<file path="src/rtl/regfile_pkg.sv">
// Shared types for the Argon register file and its bus sequencer: word/index
// widths, request opcodes, bus command codes, sequencer states and select packing.
package regfile_pkg;

    localparam int WORD_WIDTH  = 16;
    localparam int INDEX_WIDTH = 3;
    localparam int SEL_WIDTH   = 3 * INDEX_WIDTH;

    typedef logic [WORD_WIDTH-1:0]  word_t;
    typedef logic [INDEX_WIDTH-1:0] idx_t;
    typedef logic [SEL_WIDTH-1:0]   sel_t;

    typedef enum logic [1:0] {
        OP_READ     = 2'd0,
        OP_WRITE    = 2'd1,
        OP_WRITE_RV = 2'd2,
        OP_WRITE_SP = 2'd3
    } op_t;

    typedef enum logic [2:0] {
        COM_NOP      = 3'd0,
        COM_LATCHSEL = 3'd1,
        COM_READA    = 3'd2,
        COM_READB    = 3'd3,
        COM_LATCHC   = 3'd4,
        COM_LATCHRV  = 3'd5,
        COM_LATCHSP  = 3'd6
    } com_t;

    typedef enum logic [2:0] {
        ST_IDLE = 3'd0,
        ST_SEL  = 3'd1,
        ST_RDA  = 3'd2,
        ST_RDB  = 3'd3,
        ST_WR   = 3'd4,
        ST_RESP = 3'd5
    } seq_state_t;

    function automatic sel_t pack_triple(input idx_t a, input idx_t b, input idx_t c);
        return {c, b, a};
    endfunction

    function automatic word_t pack_sel(input idx_t a, input idx_t b, input idx_t c);
        return {{(WORD_WIDTH - SEL_WIDTH){1'b0}}, pack_triple(a, b, c)};
    endfunction

endpackage

</file>
<file path="src/rtl/argon_bus_if.sv">
// Command bus between the register-file sequencer (initiator) and the Argon
// register file (target).
interface argon_bus_if;
    import regfile_pkg::*;

    logic  i_valid;
    com_t  command;
    word_t i_data;
    logic  o_valid;
    word_t o_data;

    modport initiator (output i_valid, output command, output i_data,
                       input  o_valid, input  o_data);
    modport target    (input  i_valid, input  command, input  i_data,
                       output o_valid, output o_data);
endinterface

</file>
<file path="src/rtl/argon_regfile_seq.sv">
// Turns core operand-read / write-back requests into register-file bus command
// sequences. Define ARGON_REGSEQ_SELCACHE_EN to skip LATCHSEL on a repeated select triple.
module argon_regfile_seq
    import regfile_pkg::*;
(
    input  logic   i_Clk,
    input  logic   i_Reset,
    input  logic   i_req_valid,
    output logic   o_req_ready,
    input  op_t    i_req_op,
    input  idx_t   i_sel_a,
    input  idx_t   i_sel_b,
    input  idx_t   i_sel_c,
    input  word_t  i_wb_data,
    output logic   o_rsp_valid,
    input  logic   i_rsp_ready,
    output word_t  o_rsp_a,
    output word_t  o_rsp_b,
    output logic   o_rsp_err,
    argon_bus_if.initiator bus_if
);

    seq_state_t state_q,   state_d;
    op_t        op_q,      op_d;
    idx_t       sel_a_q,   sel_a_d;
    idx_t       sel_b_q,   sel_b_d;
    idx_t       sel_c_q,   sel_c_d;
    word_t      wb_data_q, wb_data_d;
    word_t      rsp_a_q,   rsp_a_d;
    word_t      rsp_b_q,   rsp_b_d;
    logic       err_q,     err_d;
    logic       accept_s;
    logic       skip_sel_s;

`ifdef ARGON_REGSEQ_SELCACHE_EN
    sel_t last_sel_q, last_sel_d;
    logic sel_vld_q,  sel_vld_d;

    assign skip_sel_s = sel_vld_q && (pack_triple(i_sel_a, i_sel_b, i_sel_c) == last_sel_q);
`else
    assign skip_sel_s = 1'b0;
`endif

    assign accept_s = (state_q == ST_IDLE) && i_req_valid;

    // Sequencer next-state decode
    always_comb begin
        state_d = state_q;
        case (state_q)
            ST_IDLE: begin
                if (i_req_valid) begin
                    case (i_req_op)
                        OP_READ:     state_d = skip_sel_s ? ST_RDA : ST_SEL;
                        OP_WRITE:    state_d = skip_sel_s ? ST_WR  : ST_SEL;
                        OP_WRITE_RV: state_d = ST_WR;
                        OP_WRITE_SP: state_d = ST_WR;
                        default:     state_d = ST_IDLE;
                    endcase
                end else begin
                    state_d = ST_IDLE;
                end
            end
            ST_SEL:  state_d = (op_q == OP_READ) ? ST_RDA : ST_WR;
            ST_RDA:  state_d = ST_RDB;
            ST_RDB:  state_d = ST_RESP;
            ST_WR:   state_d = ST_RESP;
            ST_RESP: begin
                if (i_rsp_ready) begin
                    state_d = ST_IDLE;
                end else begin
                    state_d = ST_RESP;
                end
            end
            default: state_d = ST_IDLE;
        endcase
    end

    // Request capture, operand capture and error tracking
    always_comb begin
        op_d      = op_q;
        sel_a_d   = sel_a_q;
        sel_b_d   = sel_b_q;
        sel_c_d   = sel_c_q;
        wb_data_d = wb_data_q;
        rsp_a_d   = rsp_a_q;
        rsp_b_d   = rsp_b_q;
        err_d     = err_q;
`ifdef ARGON_REGSEQ_SELCACHE_EN
        last_sel_d = last_sel_q;
        sel_vld_d  = sel_vld_q;
`endif
        if (accept_s) begin
            op_d      = i_req_op;
            sel_a_d   = i_sel_a;
            sel_b_d   = i_sel_b;
            sel_c_d   = i_sel_c;
            wb_data_d = i_wb_data;
        end else begin
            op_d      = op_q;
        end
        case (state_q)
            ST_SEL: begin
`ifdef ARGON_REGSEQ_SELCACHE_EN
                last_sel_d = pack_triple(sel_a_q, sel_b_q, sel_c_q);
                sel_vld_d  = 1'b1;
`endif
            end
            ST_RDA: begin
                rsp_a_d = bus_if.o_data;
                err_d   = err_q | ~bus_if.o_valid;
            end
            ST_RDB: begin
                rsp_b_d = bus_if.o_data;
                err_d   = err_q | ~bus_if.o_valid;
            end
            ST_RESP: begin
                if (i_rsp_ready) begin
                    err_d = 1'b0;
                end else begin
                    err_d = err_q;
                end
            end
            default: begin
            end
        endcase
    end

    // State and datapath registers
    always_ff @(posedge i_Clk or posedge i_Reset) begin
        if (i_Reset) begin
            state_q   <= ST_IDLE;
            op_q      <= OP_READ;
            sel_a_q   <= {INDEX_WIDTH{1'b0}};
            sel_b_q   <= {INDEX_WIDTH{1'b0}};
            sel_c_q   <= {INDEX_WIDTH{1'b0}};
            wb_data_q <= {WORD_WIDTH{1'b0}};
            rsp_a_q   <= {WORD_WIDTH{1'b0}};
            rsp_b_q   <= {WORD_WIDTH{1'b0}};
            err_q     <= 1'b0;
        end else begin
            state_q   <= state_d;
            op_q      <= op_d;
            sel_a_q   <= sel_a_d;
            sel_b_q   <= sel_b_d;
            sel_c_q   <= sel_c_d;
            wb_data_q <= wb_data_d;
            rsp_a_q   <= rsp_a_d;
            rsp_b_q   <= rsp_b_d;
            err_q     <= err_d;
        end
    end

`ifdef ARGON_REGSEQ_SELCACHE_EN
    // Last issued select triple
    always_ff @(posedge i_Clk or posedge i_Reset) begin
        if (i_Reset) begin
            last_sel_q <= {SEL_WIDTH{1'b0}};
            sel_vld_q  <= 1'b0;
        end else begin
            last_sel_q <= last_sel_d;
            sel_vld_q  <= sel_vld_d;
        end
    end
`endif

    // Bus drive decoded from state and latched request only
    always_comb begin
        bus_if.i_valid = 1'b0;
        bus_if.command = COM_NOP;
        bus_if.i_data  = {WORD_WIDTH{1'b0}};
        case (state_q)
            ST_SEL: begin
                bus_if.i_valid = 1'b1;
                bus_if.command = COM_LATCHSEL;
                bus_if.i_data  = pack_sel(sel_a_q, sel_b_q, sel_c_q);
            end
            ST_RDA: bus_if.command = COM_READA;
            ST_RDB: bus_if.command = COM_READB;
            ST_WR: begin
                bus_if.i_valid = 1'b1;
                bus_if.i_data  = wb_data_q;
                case (op_q)
                    OP_WRITE_RV: bus_if.command = COM_LATCHRV;
                    OP_WRITE_SP: bus_if.command = COM_LATCHSP;
                    default:     bus_if.command = COM_LATCHC;
                endcase
            end
            default: begin
                bus_if.i_valid = 1'b0;
            end
        endcase
    end

    assign o_req_ready = (state_q == ST_IDLE);
    assign o_rsp_valid = (state_q == ST_RESP);
    assign o_rsp_a     = rsp_a_q;
    assign o_rsp_b     = rsp_b_q;
    assign o_rsp_err   = err_q;

endmodule
</file>
<file path="src/flat_wrapper.sv">
// flat-port wrapper written by rule: the top's interface ports become plain ports
module argon_regfile_seq_flat import regfile_pkg::*;
  (i_Clk, i_Reset, i_req_valid, o_req_ready, i_req_op, i_sel_a, i_sel_b, i_sel_c, i_wb_data, o_rsp_valid, i_rsp_ready, o_rsp_a, o_rsp_b, o_rsp_err, bus_if_i_valid, bus_if_command, bus_if_i_data, bus_if_o_valid, bus_if_o_data);
  argon_bus_if bus_if_i ();
  input  logic i_Clk;
  input  logic i_Reset;
  input  logic i_req_valid;
  output logic o_req_ready;
  input  op_t i_req_op;
  input  idx_t i_sel_a;
  input  idx_t i_sel_b;
  input  idx_t i_sel_c;
  input  word_t i_wb_data;
  output logic o_rsp_valid;
  input  logic i_rsp_ready;
  output word_t o_rsp_a;
  output word_t o_rsp_b;
  output logic o_rsp_err;
  output wire logic [$bits(bus_if_i.i_valid)-1:0] bus_if_i_valid;
  output wire logic [$bits(bus_if_i.command)-1:0] bus_if_command;
  output wire logic [$bits(bus_if_i.i_data)-1:0] bus_if_i_data;
  input wire logic [$bits(bus_if_i.o_valid)-1:0] bus_if_o_valid;
  input wire logic [$bits(bus_if_i.o_data)-1:0] bus_if_o_data;
  assign bus_if_i_valid = bus_if_i.i_valid;
  assign bus_if_command = bus_if_i.command;
  assign bus_if_i_data = bus_if_i.i_data;
  assign bus_if_i.o_valid = bus_if_o_valid;
  assign bus_if_i.o_data = bus_if_o_data;
  argon_regfile_seq u_core (.i_Clk(i_Clk), .i_Reset(i_Reset), .i_req_valid(i_req_valid), .o_req_ready(o_req_ready), .i_req_op(i_req_op), .i_sel_a(i_sel_a), .i_sel_b(i_sel_b), .i_sel_c(i_sel_c), .i_wb_data(i_wb_data), .o_rsp_valid(o_rsp_valid), .i_rsp_ready(i_rsp_ready), .o_rsp_a(o_rsp_a), .o_rsp_b(o_rsp_b), .o_rsp_err(o_rsp_err), .bus_if(bus_if_i));
endmodule
</file>
<file path="config.mk">
export PLATFORM = asap7
export DESIGN_NAME = argon_regfile_seq_flat
export DESIGN_NICKNAME = d
export VERILOG_FILES = /design/src/rtl/regfile_pkg.sv /design/src/rtl/argon_bus_if.sv /design/src/rtl/argon_regfile_seq.sv /design/src/flat_wrapper.sv
export SDC_FILE = /design/constraint.sdc
export NUM_CORES = 1
export LEC_CHECK = 0
export ABC_CLOCK_PERIOD_IN_PS = 250
export BUFFER_PORTS_ARGS = -buffer_cell BUFx2_ASAP7_75t_R
export CAP_MARGIN = 20
export CORE_MARGIN = 3
export CORE_UTILIZATION = 42
export CORNER = BC
export CTS_CLUSTER_SIZE = 8
export DETAILED_ROUTE_END_ITERATION = 6
export PLACE_DENSITY = 0.71
export SLEW_MARGIN = 20
export SYNTH_ARGS = -nofsm -noshare
export SYNTH_HDL_FRONTEND = slang
export SYNTH_SLANG_ARGS = --single-unit
export TNS_END_PERCENT = 100
</file>
<file path="constraint.sdc">
# times in ps, capacitances in fF
create_clock -name i_Clk -period 250 [get_ports i_Clk]
set_clock_uncertainty 15 [all_clocks]
set_input_delay 50 -clock i_Clk [delete_from_list [all_inputs] [get_ports i_Clk]]
set_output_delay 50 -clock i_Clk [all_outputs]
set_load 10 [all_outputs]
</file>
### Word level (Yosys, flattened, before mapping)

Index checks and enable logic that the tools add are counted.

* register bits after elaboration: 63
* bits of input ports: 48
* output and inout port bits: 55
* logic and storage cells: 44

* equality and inequality tests: 11
* mux-type cells: 11
* bitwise operators: 2
* reductions and logical operators: 11

Operators by type and width (number)
* case mux 16 bit (2 select lines): 1
* case mux 3 bit (5 select lines): 1
* case mux 3 bit (4 select lines): 1
* OR reduction 2 bit: 5
* 2-to-1 mux 3 bit: 3
* equality test 2 bit (second input constant): 4
* equality test 3 x 2 -> 1 bit (second input constant): 2
* equality test 3 bit (second input constant): 2
* case mux 3 bit (2 select lines): 1
* logical NOT 2 bit: 2
* case mux 2 bit (2 select lines): 1
* equality test 3 x 1 -> 1 bit (second input constant): 1
* logical NOT 3 bit: 1
* equality test 2 x 1 -> 1 bit (second input constant): 1
* 2-to-1 mux 1 bit: 2
* inequality test 2 x 1 -> 1 bit (second input constant): 1
* case mux 1 bit (2 select lines): 1
* AND reduction 2 bit: 1
* nonzero test 2 bit: 1
* logical AND 1 bit: 1
* NOT 1 bit: 1
* OR 1 bit: 1

### Depth between registers and ports, before layout

Gate-level depths: netlist (run 1).

* word-level depth: 5
* mapped depth: 6
* mapped depth without buffers: 4

### Least setup slack after synthesis (run 1)

No wires, ideal clock.

* path type: register -> output
* from: register u_core.state_q[1]
* to: output port bus_if_command[0]
* arrival: 164.9 ps
* slack: 20.1 ps
* cell stages (with the launch flop): 5
* buffers on the path: 0
* path through: DFFASRHQNx1 INVx1 OR3x1 INVx2 AO32x1

* cells in the longest elaborated chain, start to end: 2

Ends and longest elaborated chain
* start, declared: RTL line argon_regfile_seq.sv:23 `seq_state_t state_q, state_d;`
* start signal, assigned: RTL line argon_regfile_seq.sv:141 `state_q <= state_d;`
* equality test 3 bit, or another cell as far along: RTL line argon_regfile_seq.sv:171 `case (state_q)`
* case mux 3 bit (4 select lines) *: RTL line argon_regfile_seq.sv:171
* end, declared: RTL line flat_wrapper.sv:20 `output wire logic [$bits(bus_if_i.command)-1:0] bus_if_command;`

Mark *: on every way between the ends. The rest lies on a longest branch, timed or not.

### Worst setup path after layout (run 1)

* from: register u_core.state_q[1]
* to: output port bus_if_i_data[1]

* cells in the longest elaborated chain, start to end: 2

Ends and longest elaborated chain
* equality test 3 bit or equality test 3 x 1 -> 1 bit (tied branches): RTL line argon_regfile_seq.sv:171
* case mux 16 bit (2 select lines) *: RTL line argon_regfile_seq.sv:171
* end, declared: RTL line flat_wrapper.sv:21 `output wire logic [$bits(bus_if_i.i_data)-1:0] bus_if_i_data;`

Marked as above.

==> reports/qor.csv, run 1 <==
metric,value,unit
Final #Nets,571,
Vias per Instance,5.98,
core area,104,um^2
HPWL Detailed,940,um
cell area after synthesis,45.9,um^2
Sequential cell area,23.9,um^2
fin crit share,1.04,
I/O Buffers,102,
Finished Cell Area,64.1,um^2
Pre-antenna DRT Iters,4,
drt drc,0,
Worst R2R Setup Slack,32,ps
Critical Path RT,185,ps
share of Yosys cell area claimed by the top area cell type,0.521,
Post-DP Area,57.0,um^2
vias in the first global route,3367,
Yosys warnings,1,
most frequent cell after synthesis,INVx1,
commonest cells in the netlist,"INVx1 (80), DFFASRHQNx1 (63), OA21x2 (43)",
XOR/XNOR Fraction of Synth Area,0,
failing checks,setup timing,
crit path DAT,195,ps
dominant synthesized flop cell,DFFASRHQNx1,
dominant cell type by area after synthesis,DFFASRHQNx1,
Synth area leaders,"DFFASRHQNx1 (52%), OA21x2 (9.6%), INVx1 (7.6%)",
largest net degree at the start of global routing,44,
CTS H-Tree Depth,3,
Initial Util,0.441,
Routed WL,1270,um
wire per inst,2.11,um
register share of total power,0.257,
critical path type,reg2out,
Multi-input gate area,16.6,um^2
Final Critical Period,260,ps
Net Sw Frac,0.462,
cts bufs inserted,9,
Hold Path Depth,2,
Top Ports,103,
"antenna viol nets, final",0,
Fillers,556,
drt first-iter violations,135,
M2 WL,394,um
grt ovf,0,
GPL Wtd Cong,0.539,
layout cell share with drive strength beyond 1,0.473,
Mapped Avg Cell Area,0.141,um^2
"Max FO, Critical Path",5,
Rel. slew slack,0.723,
combinational share of power,0.631,
CTS max path bufs,2,
routed wl M4,182,um
startpoint types,flip-flop,
FMAX,3840,MHz
Least-Margin Pin Slew,88.5,ps
cell row count,37,
leakage,34.1,nW
Final WS setup,-10.2,ps
first-pass GRT wire length,1870,um
"Clk pin slew, worst setup/hold paths",23,ps
Clk pwr share,0.112,
adder-cell share of the synthesized area,0,
M3 wire length,547,um
Psw,1.37,mW
Hold Slack,5.88,ps
"Slew Viols, Final",0,
cells on worst reg2reg path,6,
Die Y,16.5,um
Peak supply drop,21.0,mV
worst skew pair latency,45,ps
setup_tns,-142,ps
# clock sinks,63,
"Seq/Total Area, Yosys",0.521,
Yosys reg bits,63,
Power Density,46100,mW/mm^2
compound-gate portion of the synthesized area,0.188,
Design Power,2.96,mW
Die Width,16.5,um
CP Capture Type,primary output,
status,"complete, but fails checks",
max_cap viols,0,
worst hold path type,in2reg,
# diodes,0,
post-synthesis simple-gate area fraction,0.167,
unrepaired setup endpoints after global routing,yes,
largest family of logic cells by synthesized area,compound AO/OA/AOI/OAI gates,
die area,271,um^2
Int Pwr,1.59,mW
post-synthesis to final-layout area growth,39.8,%
Synth Instances,326,
setup violators final,20,
Total GRT Usage,0.0557,
CTS tree,done,
via count,3597,
async set or reset register ratio after synthesis,1.00,
CTS root buf,BUFx2,
"Distinct cells, synth",27,
Hold Fails Final Rpt,0,
==> path summary, 6_finish.rpt <==
path,start,to
worst max-delay path,u_core.state_q[1]$_DFF_PP0_,bus_if_i_data[1]
worst min-delay path,i_req_op[1],u_core.state_q[2]$_DFF_PP0_
worst max register to register,u_core.state_q[0]$_DFF_PP0_,u_core.sel_a_q[2]$_DFFE_PP0P_
worst min register to register,u_core.o_rsp_a[14]$_DFFE_PP0P_,u_core.o_rsp_a[14]$_DFFE_PP0P_
max in group asynchronous,i_Reset,u_core.sel_a_q[1]$_DFFE_PP0P_
min in group asynchronous,i_Reset,u_core.o_rsp_b[14]$_DFFE_PP0P_
==> power groups by stage <==
| stage | logic (mW) | clock network, mW | registers [mW] |
|---|---|---|---|
| after CTS | 1.86 | 0.335 | 0.761 |
| final | 1.86 | 0.332 | 0.760 |
| after global placement | 1.61 | 0 | 0.772 |
| after detailed placement | 1.62 | 0 | 0.775 |
| after floorplan | 1.36 | 0 | 0.758 |
| after global routing | 1.93 | 0.347 | 0.772 |
==> stage by stage <==
step | util | std cells | setup slack (ps)
global placement | 0.548 | 550 | 24.4
finish | 0.616 | 602 | -10.2
floorplan | - | 388 | 20.1
detailed placement | 0.548 | 550 | 22.7
CTS | 0.605 | 589 | -10.7
global route | 0.616 | 602 | -17.2
==> routing by layer <==
metal / vias to the layer above / global-route usage / part of all wire
M6: 0 / 0 / 0
M5: 0 / 0.0433 / 0.11
M3: 265 / 0.0941 / 0.43
M7: - / 0 / 0
M2: 1877 / 0.106 / 0.31
M1: 1373 / - / -
M4: 82 / 0.0356 / 0.14
==> cells in the final DEF, fill, tap and decap left out, types with 16 or more instances in the layout <==
master / count
OR4x1: 16
TIEHIx1: 63
INVx1: 79
OR2x2: 27
OA21x2: 43
DFFASRHQNx1: 63
BUFx6f: 22
AND4x1: 17
AOI21x1: 17
BUFx2: 117
==> timing repair <==
action / in CTS / in global routing
endpoints found under the setup margin: 22 / 22
hold buffers: 15 / 12
gates cloned: 3 / 0
setup buffers: 5 / 1
gates resized for setup: 80 / 4
hold endpoints to repair: 17 / 12
pin swaps: 12 / 3
==> cell type report <==
class                   count  share of cell area
flip-flops and latches     63               0.373
well taps                  74              0.0337
repair inverters            1            0.000910
inverters                  82              0.0571
tie cells                  63              0.0430
repair buffers            146               0.203
multi-input cells         157               0.259
clock buffers              16              0.0314
==> kinds of logic (layout without fill, tap and decap cells) <==
family,Yosys count,after routing
AOI/OAI and AO/OA,77,77
buffers and inverters,105,245
DFF,63,63
other,1,63
and+or+nand+nor,80,80
==> flip-flops by register name, indices dropped and copies added, names as in the netlist, 2 cells and up <==
| name | cells |
|---|---|
| u_core.o_rsp_a | 16 |
| u_core.o_rsp_b | 16 |
| u_core.op_q | 2 |
| u_core.sel_a_q | 3 |
| u_core.sel_b_q | 3 |
| u_core.sel_c_q | 3 |
| u_core.state_q | 3 |
| u_core.wb_data_q | 16 |
==> worst max-delay path: stages, from the launching register on <==
cell	delay, ps
DFFASRHQNx1	49
INVx1	11
OR3x2	35
BUFx6f	20
OAI22x1	12
BUFx6f	19
(Power assumes the default switching activity.)
==> run 2: changes to the inputs <==
ABC_CLOCK_PERIOD_IN_PS = 220   (was 250)
PLACE_DENSITY = 0.73   (was 0.71)
clock period = 220 ps   (was 250 ps; I/O delays follow)
==> run 2 against run 1 <==
  * The run still ends with setup timing unresolved
  * Sequential power increased by 14%
  * Highest routed layer unchanged
  * First-iteration DRC count shrank 13%
  * Sequential cell count unchanged
  * Cell count rose by 1.0%
  * Via count down 0.28%
  * Die area unchanged
  * Largest cell class unchanged
  * Wire length shrank 2.0%
==> reports/qor.csv, run 2 (same netlist as run 1, synthesis figures left out) <==
metric,value,unit,change
Pre-antenna DRT Iters,4,,unchanged
Post-DP Area,57.3,um^2,+0.56%
Psw,1.56,mW,+14%
status,"complete, but fails checks",,
CTS H-Tree Depth,3,,unchanged
fin crit share,1.16,,
final design utilization,0.621,,+0.00532
Final #Nets,577,,+1.1%
"leading cell type in the layout, fill and taps excluded",BUFx2,,
GPL Wtd Cong,0.525,,-2.6%
pre-CTS setup slack,4.26,ps,-18.4 ps
core area,104,um^2,unchanged
Final WS setup,-35.2,ps,-25.0 ps
Die Width,16.5,um,unchanged
cell row count,37,,unchanged
Top Ports,103,,unchanged
first-pass GRT wire length,1870,um,-0.11%
routed wl M4,153,um,-16%
failing checks,setup timing,,
Die Y,16.5,um,unchanged
layout cell share with drive strength beyond 1,0.485,,+0.0115
M2 WL,405,um,+2.8%
leakage,34.6,nW,+1.5%
Final Critical Period,255,ps,
# clock sinks,63,,unchanged
post-synthesis to final-layout area growth,41.0,%,
Critical Path RT,161,ps,-24 ps
"Max FO, Critical Path",5,,unchanged
startpoint types,flip-flop,,
placed cell count,552,,+0.36%
top sig layer,M5,,
"Slew Viols, Final",0,,unchanged
Total GRT Usage,0.0553,,-0.000435
crit path DAT,196,ps,about the same
drt first-iter violations,117,,-13%
Peak supply drop,28.9,mV,+38%
Clk pwr share,0.111,,about the same
CTS tree,done,,
I/O Buffers,102,,unchanged
cts bufs inserted,9,,unchanged
Power Density,52300,mW/mm^2,+13%
FMAX,3920,MHz,
"Clk pin slew, worst setup/hold paths",25,ps,+2 ps
Int Pwr,1.82,mW,+15%
M3 wire length,529,um,-3.3%
setup violators final,22,,+10%
HPWL Detailed,950,um,+1.1%
via count,3587,,-0.28%
"commonest non-fill, non-tap cells in the layout","BUFx2 (119), INVx1 (78), DFFASRHQNx1 (63), TIEHIx1 (63), OA21x2 (43)",,
"antenna viol nets, final",0,,unchanged
largest net degree at the start of global routing,47,,+6.8%
Rel. slew slack,0.743,,+0.0192
combinational share of power,0.634,,+0.003
worst skew pair latency,46,ps,about the same
worst hold path type,in2async,,
Routed WL,1240,um,-2.0%
unrepaired setup endpoints after global routing,yes,,
critical path type,reg2out,,
wire per inst,2.05,um,-2.9%
max_cap viols,0,,unchanged
Hold Slack,3.23,ps,-2.66 ps
Worst R2R Setup Slack,6,ps,-26 ps
vias in the first global route,3462,,+2.8%
setup_tns,-658,ps,-516 ps
Least-Margin Pin Slew,82.3,ps,-6.15 ps
Vias per Instance,5.90,,-1.3%
Net Sw Frac,0.461,,-0.00151
# diodes,0,,unchanged
Finished Cell Area,64.7,um^2,+0.86%
fin cells,608,,+1.0%
CTS root buf,BUFx2,,
CTS max path bufs,2,,unchanged
Initial Util,0.441,,unchanged
grt ovf,0,,unchanged
drt drc,0,,unchanged
register share of total power,0.255,,-0.002
die area,271,um^2,unchanged
CP Capture Type,primary output,,
Design Power,3.38,mW,+14%
Hold Fails Final Rpt,0,,unchanged
## run 2: cell type report
class	count	area, um^2
repair inverters	1	0.0583
well taps	74	2.16
multi-input cells	157	16.5
flip-flops and latches	63	23.9
tie cells	63	2.76
fillers	571	39.5
repair buffers	152	13.5
clock buffers	16	2.01
inverters	82	3.72
## run 2: worst max-delay path, cell delays in order (launching register included)
cell         delay (ps)
DFFASRHQNx1          53
INVx3                 7
OR3x2                34
INVx2                16
AND2x2               18
BUFx3                20
## run 2: repair_timing
action / 4_1_cts / 5_1_grt
hold endpoints to repair: 44 / 0
pin swaps: 8 / 1
hold buffers: 28 / 0
gates resized for setup: 81 / 6
setup endpoints to repair: 22 / 48
cloned: 3 / 1
setup buffers: 6 / 4
## run 2: power groups by stage
stage	logic, mW	registers [mW]	clock network [mW]
4_1_cts	2.15	0.864	0.378
3_3_place_gp	1.85	0.874	0
2_1_floorplan	1.55	0.862	0
3_5_place_dp	1.87	0.878	0
6_report	2.14	0.863	0.374
5_1_grt	2.22	0.874	0.393
## run 2: routing by layer
| layer | GRT usage | vias up |
|---|---|---|
| M5 | 0.0431 | 0 |
| M1 | - | 1385 |
| M7 | 0 | - |
| M6 | 0 | 0 |
| M4 | 0.0309 | 83 |
| M3 | 0.0975 | 226 |
| M2 | 0.104 | 1893 |
## run 2: worst paths after layout
path,start,end,cells past startpoint
max,u_core.state_q[0]$_DFF_PP0_,bus_if_i_data[10],5
max in group asynchronous,i_Reset,u_core.wb_data_q[2]$_DFFE_PP0P_,4
min reg2reg,u_core.o_rsp_a[0]$_DFFE_PP0P_,u_core.o_rsp_a[0]$_DFFE_PP0P_,1
max reg2reg,u_core.state_q[2]$_DFF_PP0_,u_core.sel_b_q[1]$_DFFE_PP0P_,6
min in group i_Clk,i_wb_data[13],u_core.wb_data_q[13]$_DFFE_PP0P_,3
min,i_Reset,u_core.wb_data_q[9]$_DFFE_PP0P_,3
==> run 3: changes to the inputs <==
ABC_AREA = 1   (was unset)
==> run 3 against run 2 <==
  * Worst setup slack better by 6.9 ps
  * Combinational power down 8%
  * Via count down 7.6%
  * First-iteration DRC count down 46%
  * The flow still finishes with violations (setup timing)
  * Critical path type unchanged
  * Wire length down 12%
  * Count of clock-buffer cells in the layout down 2
  * Die area down 0.75%
  * Sequential cell count unchanged
  * Sequential power up 5.9%
==> reports/qor.csv, run 3 <==
metric,value,unit,change
CTS max path bufs,2,,unchanged
Mapped Avg Cell Area,0.150,um^2,+6.3%
Top Ports,103,,unchanged
Synth area leaders,"DFFASRHQNx1 (53%), NOR2x1 (8.3%), OAI21x1 (7.7%)",,
via count,3315,,-7.6%
M3 Usage GRT,0.0825,,-0.0150
Vias per Instance,5.67,,-3.9%
Yosys warnings,1,,unchanged
Least-Margin Pin Slew,70.7,ps,-11.6 ps
combinational share of power,0.624,,-0.010
Hold Fails Final Rpt,0,,unchanged
Synth Instances,303,,-7.1%
first-pass GRT wire length,1720,um,-7.7%
Total GRT Usage,0.0509,,-0.00431
"Slew Viols, Final",0,,unchanged
largest net degree at the start of global routing,34,,-28%
Final WS setup,-28.3,ps,+6.89 ps
Crit-path slowest cell,DFFASRHQNx1,,
worst hold path type,in2async,,
share of Yosys cell area claimed by the top area cell type,0.527,,+0.00620
dominant cell type by area after synthesis,DFFASRHQNx1,,
FMAX,4030,MHz,+2.8%
"Clk pin slew, worst setup/hold paths",21,ps,-4 ps
Pre-antenna DRT Iters,4,,unchanged
Buf/Inv on CP,4,,+1
status,"complete, but fails checks",,
wire per inst,1.87,um,-8.5%
Initial Util,0.440,,-0.000627
Fillers,538,,-5.8%
max_cap viols,0,,unchanged
Psw,1.60,mW,+2.9%
critical path type,reg2out,,
leakage,29.4,nW,-15%
Yosys reg bits,63,,unchanged
Sequential cell area,23.9,um^2,unchanged
Finished Cell Area,63.0,um^2,-2.6%
"leading cell type in the layout, fill and taps excluded",BUFx2,,
CP Capture Type,primary output,,
Die Y,16.4,um,-0.38%
Post-DP Area,57.3,um^2,unchanged
fin crit share,1.13,,-0.0313
Die Width,16.4,um,-0.38%
post-synthesis to final-layout area growth,39.0,%,
setup violators final,21,,-4.5%
Hold Slack,6.76,ps,+3.53 ps
CTS root buf,BUFx2,,
commonest cells in the netlist,"DFFASRHQNx1 (63), INVx1 (56), NOR2x1 (43)",,
async set or reset register ratio after synthesis,1.00,,unchanged
grt ovf,0,,unchanged
I/O Buffers,102,,unchanged
CP Cell Sequence,BUFx6f -> INVx6 -> AND3x4 -> INVx6 -> NOR2x1 -> BUFx6f,,
"Distinct cells, synth",27,,unchanged
# diodes,0,,unchanged
setup_tns,-518,ps,+140 ps
Rel. slew slack,0.779,,+0.0362
most frequent cell after synthesis,DFFASRHQNx1,,
GPL Wtd Cong,0.533,,+1.5%
"antenna viol nets, final",0,,unchanged
failing checks,setup timing,,
vias in the first global route,3191,,-7.8%
M2 GRT Util,0.102,,-0.00193
unrepaired setup endpoints after global routing,yes,,
startpoint types,flip-flop,,
"slowest stage delay, CP",48,ps,-5 ps
layout cell share with drive strength beyond 1,0.395,,-0.0897
M4 Track Usage GR,0.0438,,+0.0129
Critical Path RT,161,ps,about the same
CP top delay family,buffers and inverters,,
HPWL Detailed,868,um,-8.6%
Net Sw Frac,0.507,,+0.0465
# clock sinks,63,,unchanged
Int Pwr,1.56,mW,-15%
core area,103,um^2,-1.0%
dominant synthesized flop cell,DFFASRHQNx1,,
"commonest non-fill, non-tap cells in the layout","BUFx2 (122), DFFASRHQNx1 (63), TIEHIx1 (63)",,
CTS H-Tree Depth,3,,unchanged
drt first-iter violations,63,,-46%
Final Critical Period,248,ps,-6.89 ps
"Seq/Total Area, Yosys",0.527,,+0.00620
die area,269,um^2,-0.75%
Multi-input gate area,17.1,um^2,+3.3%
Design Power,3.16,mW,-6.5%
"Max FO, Critical Path",8,,+3
Clk pwr share,0.087,,-0.024
crit path DAT,189,ps,-7 ps
worst skew pair latency,44,ps,-2 ps
register share of total power,0.289,,+0.034
CTS tree,done,,
Power Density,50200,mW/mm^2,-4.0%
Routed WL,1100,um,-12%
drt drc,0,,unchanged
cell area after synthesis,45.3,um^2,-1.2%
cts bufs inserted,9,,unchanged
Final #Nets,556,,-3.6%
Peak supply drop,18.3,mV,-37%
cell row count,37,,unchanged
global route hottest layer,M2,,
[run 3: changes by cell type in the layout (fill, tap and decap cells not counted), moves of 15 or more]
cell     delta
OR4x1      -15
NOR2x1     +37
INVx1      -24
AND4x1     -17
OAI21x1    +28
OA21x2     -43
OR2x2      -27
AO21x2     +20
NAND2x1    +28
[run 3: area by class of cell]
type / count / share of cell area
repair inverters: 1 / 0.00185
repair buffers: 148 / 0.204
multi-input cells: 163 / 0.272
inverters: 59 / 0.0444
clock buffers: 14 / 0.0213
well taps: 74 / 0.0343
flip-flops and latches: 63 / 0.379
tie cells: 63 / 0.0438
[run 3: kinds of logic after synthesis]
logic type | synth area share
buffers and inverters | 0.106
and+or+nand+nor | 0.176
DFF | 0.527
other | 0.000965
AOI/OAI and AO/OA | 0.190
[run 3: per-layer routing]
metal  share of wire  wire [um]
M4              0.18        200
M6                 0          0
M7                 0          0
M3              0.39        432
M5             0.075         82
M2              0.35        379
[run 3: power groups by stage]
stage	Combinational (mW)	Sequential, mW	Clock, mW
final	1.97	0.914	0.274
after global routing	2.05	0.928	0.292
after CTS	1.99	0.913	0.279
after detailed placement	1.81	0.928	0
after global placement	1.79	0.923	0
after floorplan	1.51	0.896	0
[run 3: worst paths after layout]
kind                       cells after the start                               to                       startpoint  slack [ps]
max                                            6                bus_if_i_data[13]      u_core.state_q[2]$_DFF_PP0_         -28
min                                            3    u_core.o_rsp_a[8]$_DFFE_PP0P_                          i_Reset           7
max reg2reg                                    8    u_core.o_rsp_a[8]$_DFFE_PP0P_      u_core.state_q[2]$_DFF_PP0_           6
min reg2reg                                    1  u_core.wb_data_q[5]$_DFFE_PP0P_  u_core.wb_data_q[5]$_DFFE_PP0P_          24
max in group asynchronous                      4    u_core.sel_b_q[1]$_DFFE_PP0P_                          i_Reset         121
min in group i_Clk                             4    u_core.sel_c_q[1]$_DFFE_PP0P_                       i_sel_c[1]           8
[run 3: tightest hold or removal path: cells and delay by family]
| kind | cells | cell delay, ps |
|---|---|---|
| buf+inv | 3 | 47 |
[run 3: stage by stage]
| step | util | worst slack (ps) | std cells |
|---|---|---|---|
| 2_1_floorplan | - | -0.915 | 365 |
| 3_3_place_gp | 0.557 | 4.75 | 539 |
| 3_5_place_dp | 0.557 | 2.79 | 539 |
| 4_1_cts | 0.610 | -28.0 | 585 |
| 5_1_grt | 0.611 | -37.0 | 585 |
| 6_report | 0.611 | -28.3 | 585 |
[run 3: repair_timing]
item,CTS,global route
pin swaps,1,2
setup endpoints to repair,22,22
hold buffers,29,0
setup buffers,2,0
gates resized for setup,67,2
hold endpoints to repair,47,0
gates cloned,1,0
